[src/rtl/hs_pkg.sv]
// hs_pkg: shared encodings and default widths for the handshake responder
package hs_pkg;
    localparam logic [0:0] S_IDLE = 1'b0;
    localparam logic [0:0] S_ACK = 1'b1;
    localparam logic [1:0] CNT_EMPTY = 2'd0;
    localparam logic [1:0] CNT_ONE = 2'd1;
    localparam logic [1:0] CNT_FULL = 2'd2;
    localparam int DEF_W = 8;
    localparam int DEF_CNT_W = 8;
endpackage

[src/rtl/hs_fifo2.sv]
// hs_fifo2: two-entry register buffer with head at buf0
module hs_fifo2
    import hs_pkg::*;
#(
    parameter int W = DEF_W
) (
    input  logic         clk,
    input  logic         rst,
    input  logic         push,
    input  logic [W-1:0] push_data,
    input  logic         pop,
    output logic [W-1:0] head,
    output logic         valid,
    output logic         full
);
    logic [W-1:0] buf0, buf1;
    logic [1:0] count;
    assign head = buf0;
    assign valid = count != CNT_EMPTY;
    assign full = count == CNT_FULL;
    always_ff @(posedge clk) begin
        if (rst) begin
            count <= CNT_EMPTY;
            buf0 <= '0;
            buf1 <= '0;
        end else if (push && pop) begin
            buf0 <= push_data;
        end else if (push) begin
            if (count == CNT_EMPTY) buf0 <= push_data;
            else buf1 <= push_data;
            count <= count + 2'd1;
        end else if (pop) begin
            buf0 <= buf1;
            count <= count - 2'd1;
        end
    end
endmodule

[src/rtl/hs_responder.sv]
// hs_responder: 4-phase req/ack responder feeding a valid/ready buffer
module hs_responder
    import hs_pkg::*;
#(
    parameter int W = DEF_W,
    parameter int CNT_W = DEF_CNT_W
) (
    input  logic             clk,
    input  logic             rst,
    input  logic             req,
    input  logic [W-1:0]     data,
    output logic             ack,
    output logic             out_valid,
    output logic [W-1:0]     out_data,
    input  logic             out_ready,
    output logic [CNT_W-1:0] xfer_cnt
);
    logic [0:0] state, state_nxt;
    logic full, capture;
    assign capture = (state == S_IDLE) && req && !full;
    assign ack = state == S_ACK;
    always_comb state_nxt = (state == S_IDLE) ? (capture ? S_ACK : S_IDLE) : (req ? S_ACK : S_IDLE);
    always_ff @(posedge clk) begin
        if (rst) begin
            state <= S_IDLE;
            xfer_cnt <= '0;
        end else begin
            state <= state_nxt;
            if (capture) xfer_cnt <= xfer_cnt + CNT_W'(1);
        end
    end
    hs_fifo2 #(.W(W)) u_fifo (
        .clk(clk),
        .rst(rst),
        .push(capture),
        .push_data(data),
        .pop(out_valid && out_ready),
        .head(out_data),
        .valid(out_valid),
        .full(full)
    );
endmodule
[config.mk]
export PLATFORM = ihp-sg13g2
export DESIGN_NAME = hs_responder
export DESIGN_NICKNAME = d
export VERILOG_FILES = /design/src/rtl/hs_pkg.sv /design/src/rtl/hs_fifo2.sv /design/src/rtl/hs_responder.sv
export SDC_FILE = /design/constraint.sdc
export NUM_CORES = 1
export LEC_CHECK = 0
export CORE_UTILIZATION = 45
export DETAILED_ROUTE_END_ITERATION = 7
export DONT_BUFFER_PORTS = 1
export MAX_ROUTING_LAYER = Metal4
export PLACE_DENSITY = 0.6
export SLEW_MARGIN = 20
export SYNTH_ARGS = -nofsm -noshare
export SYNTH_HDL_FRONTEND = slang
export SYNTH_SLANG_ARGS = --single-unit
[constraint.sdc]
create_clock -name clk -period 2.7 [get_ports clk]
set_input_delay 0.54 -clock clk [delete_from_list [all_inputs] [get_ports clk]]
set_output_delay 0.54 -clock clk [all_outputs]
set_load 0.02 [all_outputs]
# After elaboration in Yosys (flattened, before gate mapping)
# Index checks and enable logic that the tools add are counted.
[word_totals]
regBits = 27
out_inout_bits = 18
word_cells = 34
[classes]
addsub = 3
eq_ne = 2
mux = 9
bitwise_logic = 3
reduce_logical = 12
[op_table]
columns = ["operator", "n"]
rows = [
  ["8-bit 2-to-1 mux", 4],
  ["8-bit by 1-bit adder with 8-bit output, second input constant", 1],
  ["1-bit logical AND", 4],
  ["2-bit 2-to-1 mux", 2],
  ["2-bit AND reduction", 2],
  ["2-bit nonzero test", 2],
  ["1-bit 2-to-1 mux", 3],
  ["3-bit by 1-bit != test with 1-bit output, second input constant", 1],
  ["1-bit inverter", 3],
  ["3-bit AND reduction", 1],
  ["3-bit nonzero test", 1],
  ["2-bit by 1-bit adder with 2-bit output, second input constant", 1],
  ["2-bit == test, second input constant", 1],
  ["2-bit zero test", 1],
  ["2-bit by 1-bit subtractor with 2-bit output, second input constant", 1],
  ["1-bit zero test", 1],
]

# Longest topological paths before layout
[depth]
ltp_word = 6
mapped_depth = 6
mapped_depth_nobuf = 4

# Modules after synthesis
# From an unflattened synthesis, not the netlist that was laid out.
[unflattened]
hier_cells = 143
area_unflattened_um2 = 2561.9
[by_module_without_submodules]
columns = ["module", "instances", "cells_each", "area_per_inst_um2", "seq_area_each_um2"]
rows = [
  ["hs_fifo2", 1, 98, 1767.2, 881.8],
  ["hs_responder", 1, 45, 794.7, 440.9],
]

# Worst setup path before layout
# OpenSTA, ideal clock, no wires.
[synth_path]
path_type = "input to register"
startpoint = "input port req"
endpoint = "register xfer_cnt[2]"
arrival_ns = 1.090
path_slack_ns = 1.488
stages = 5
n_path_buf = 1
cell_sequence = "nor2b_1 buf_4 nand4_1 xor2_1 nor2_1"
[synth_between]
elab_chain_cells = 2
[synth_lines]
columns = ["item", "line", "rtl"]
rows = [
  ["start: declaration", "hs_responder.sv:10", "input logic req,"],
  ["1-bit logical AND (2 in a row)", "hs_responder.sv:20", "assign capture = (state == S_IDLE) && req && !full;"],
  ["end signal: assignment", "hs_responder.sv:29", "if (capture) xfer_cnt <= xfer_cnt + CNT_W'(1);"],
  ["end: declaration", "hs_responder.sv:16", "output logic [CNT_W-1:0] xfer_cnt"],
]
# Every way passes these cells.
# A chain may end at the register's enable or synchronous reset.

# Worst setup path in the final report
[layout_path]
startpoint = "input port req"
endpoint = "register u_fifo.buf0[5], in the netlist u_fifo.head[5]"
[layout_between]
elab_chain_cells = 5
elab_cells_between_ends = 8
cone_classes = "eq/ne: 1; mux: 2; reduce/logical: 5"
[layout_lines]
columns = ["item", "line", "rtl"]
rows = [
  ["1-bit logical AND * (2 in a row)", "hs_responder.sv:20", ""],
  ["1-bit logical AND", "hs_fifo2.sv:26", "end else if (push && pop) begin"],
  ["3-bit by 1-bit != test with 1-bit output (no source line) / 3-bit nonzero test (equally long branches)", "-", ""],
  ["2-bit AND reduction (no source line)", "-", ""],
  ["end signal: assignment", "hs_fifo2.sv:27", "buf0 <= push_data;"],
  ["end signal: assignment", "hs_fifo2.sv:29", "if (count == CNT_EMPTY) buf0 <= push_data;"],
  ["end signal: assignment", "hs_fifo2.sv:33", "buf0 <= buf1;"],
  ["end: declaration", "hs_fifo2.sv:16", "logic [W-1:0] buf0, buf1;"],
]
# Mark *: on every way between the ends. The rest lies on a longest branch, timed or not.

==> metrics.md <==
| Metric | Value |
|---|---|
| Slew Limit Fails | `0` |
| Distinct cells, synth | `30` |
| Boundary Pins | `30` |
| Netlist Area Pre-Place | `2580 um^2` |
| Non-Filler Instances | `184` |
| R2r endpoint | `u_fifo.head[4]` |
| Routed Antenna Nets | `0` |
| Outcome | `completed` |
| Cells after DPL | `178` |
| Final min period | `1250 ps` |
| Leakage | `171 nW` |
| Top cells by area in the synthesized netlist | `dfrbpq_1 51%, nand2_1 5.9%, nor2_1 5.1%` |
| Max stage delay on crit path | `240 ps` |
| Area Growth Syn to Fin | `6.40%` |
| CTS H-tree depth | `2` |
| Initial antenna violation count | `0` |
| Setup Viol. Count Final | `0` |
| Critical R2R Launch | `ack` |
| Die Span Y | `111 um` |
| Hold Crit Class | `reg2reg` |
| Post-CTS setup buffer count | `0` |
| Final Hold Viols | `0` |
| Cell row count | `19` |
| Worst setup startpoint | `req` |
| Post-synth top area cell | `dfrbpq_1` |
| Fillers | `336` |
| Post-DR vias/cell | `5.80` |
| Worst Setup EP | `u_fifo.head[5]` |
| Final WL | `4280 um` |
| I/O Buffers | `0` |
| Register area | `1320 um^2` |
| Placeable Area | `5410 um^2` |
| Slowest CP cell | `nor2b_1` |
| Clock sink count | `27` |
| Crit path kind | `in2reg` |
| Startpoint Class | `primary input` |
| Final setup margin | `1450 ps` |
| WP data required | `2760 ps` |
| R2r worst-path depth | `6` |
| Tap Count | `0` |
| PD cells | `288 nW/um^2` |
| Grt ovf | `0` |
| Yosys top cell area share | `0.513` |
| Clock insertion delay at the later pin of the skew report | `190 ps` |
| Max-Cap Viols | `0` |
| Worst Max-Slew Pin Slew | `276 ps` |
| Max-fanout violation count | `0` |
| Crit end category | `flip-flop` |
| Hold_buf cts | `0` |
| WL per Instance | `23.3 um` |
| Vias post-DR | `1067` |
| Final nets | `197` |
| Setup Slack @ Placement | `1230 ps` |
| GRT Overall Usage | `0.0729` |
| Post-CTS Resized | `0` |
| CTS tree | `done` |
| Global-route wire length before repair | `6900 um` |
| Number of diodes | `0` |
| Worst-path maximum fanout | `8` |
| Clock skew | `3.76 ps` |
| Ys Warns | `1` |
| Drt initial violations | `47` |
| Area of the multi-input gates | `1070 um^2` |
| Maximum clock rate | `0.798 GHz` |
| Tcrit/Tclk final | `0.464` |
| Reg2reg setup slack | `1480 ps` |
| First-pass DRT Iterations | `4` |
| Syn Inst Count | `155` |
| CTS Buffer Depth | `2` |
| Seq/Total Area, Yosys | `0.513` |
| Unrepaired setup endpoints after global routing | `no` |
| Post-Syn Area per Cell | `16.6 um^2` |
| Die footprint | `12300 um^2` |
| RePlAce Congestion | `0.578` |
| Drt drc | `0` |
| Worst path cell trace | `nor2b_1 -> mux2_2 -> buf_1 -> nor2_1 -> nor3_1` |
| Clock buffer count from CTS | `5` |
| Die span in x | `111 um` |
| Setup TNS | `0 ps` |
| Worst-path clk slew | `50 ps` |
| Post-DP HPWL | `3370 um` |
| Slew HR | `0.890` |
| Hold_ws | `301 ps` |
| Largest net degree at the start of global routing | `28` |
| Worst vdd ir | `2.35 mV` |
| Number of global-route vias before repair | `1115` |
| Fraction of layout cells with a size suffix above 1 | `0.0652` |
| Starting Density | `0.476` |
| FF+latch count, synth | `27` |
| Data arrival time of the worst path | `1310 ps` |
| Clk root buf | `buf_4` |
-- where the power goes --
group	switching, mW	internal, mW
combinational	0.0331	0.0223
sequential	0.0195	0.564
clock	0.0805	0.0696
-- cell families after synthesis --
| logic type | count (synthesis) | share of synthesized area |
|---|---|---|
| simple gates | 83 | 0.291 |
| flops | 27 | 0.513 |
| compound gates | 22 | 0.0781 |
| buf+inv | 14 | 0.0676 |
| xor+xnor | 7 | 0.0394 |
| mux | 1 | 0.00774 |
| other cells | 1 | 0.00281 |
-- cell type report --
type,count,area share
Multi-Input combinational cell,113,0.392
Clock buffer,5,0.0265
Clock inverter,1,0.00198
Tie cell,27,0.0714
Inverter,4,0.00794
Sequential cell,27,0.482
Timing Repair Buffer,7,0.0185
-- synth_stat cells, drive strengths merged --
library cell  count
a21oi            10
nand2            21
nand3            11
or3               1
and3              8
nor4              3
a22oi             1
inv               4
nor2b             2
xnor2             5
buf              10
nand2b            3
nor2             19
nor3             11
or2               2
dfrbpq           27
nand4             2
tiehi             1
xor2              2
o21ai            11
mux2              1
-- critical path, delay by kind of cell --
kind                   cells  cell delay, ps
multiplexers               1             220
AND/OR/NAND/NOR            3             380
buffers and inverters      1             170
-- through the flow --
step	cell area (um^2)	total power, mW	util
after detailed placement	2670	0.647	0.492
after CTS	2740	0.798	0.507
after floorplan	2770	0.645	-
after global placement	2670	0.645	0.492
final	2740	0.790	0.507
after global routing	2740	0.825	0.507
-- metal layers --
layer | vias up | share of wire | track usage | wire (um)
Metal2 | 481 | 0.53 | 0.130 | 2280
Metal1 | 578 | - | - | -
Metal3 | 8 | 0.45 | 0.0845 | 1940
Metal5 | - | 0 | - | 0
Metal4 | 0 | 0.015 | 0 | 63
-- registers in the layout (all words and copies together), names as in the netlist --
signal	count
u_fifo.head	8
u_fifo.count	2
ack	1
u_fifo.buf1	8
xfer_cnt	8
-- worst min-delay path by stage --
stage	startpoint	endpoint	slack (ps)	depth (start not counted)
final	u_fifo.buf1[4]	u_fifo.buf1[4]	300	2
after global routing	u_fifo.buf1[6]	u_fifo.buf1[6]	330	2
after global placement	u_fifo.buf1[2]	u_fifo.buf1[2]	280	2
after CTS	u_fifo.buf1[4]	u_fifo.buf1[4]	300	2
after floorplan	u_fifo.buf1[0]	u_fifo.buf1[0]	280	2
after detailed placement	u_fifo.buf1[4]	u_fifo.buf1[4]	290	2
-- cell usage in the layout (no fill, tap or decap), types with 2 or more instances in the layout --
master    count
inv_1         5
and3_1        8
nand4_1       2
nor3_1        9
nor2_1       18
nor4_1        3
nand2b_1      2
buf_1         7
buf_4         5
xor2_1        2
xnor2_1       5
nand2_1      21
dfrbpq_1     27
nand3_1      11
o21ai_1      11
nor3_2        2
a21oi_1      10
tiehi        27
No activity file was read; power rests on OpenSTA's default activity.
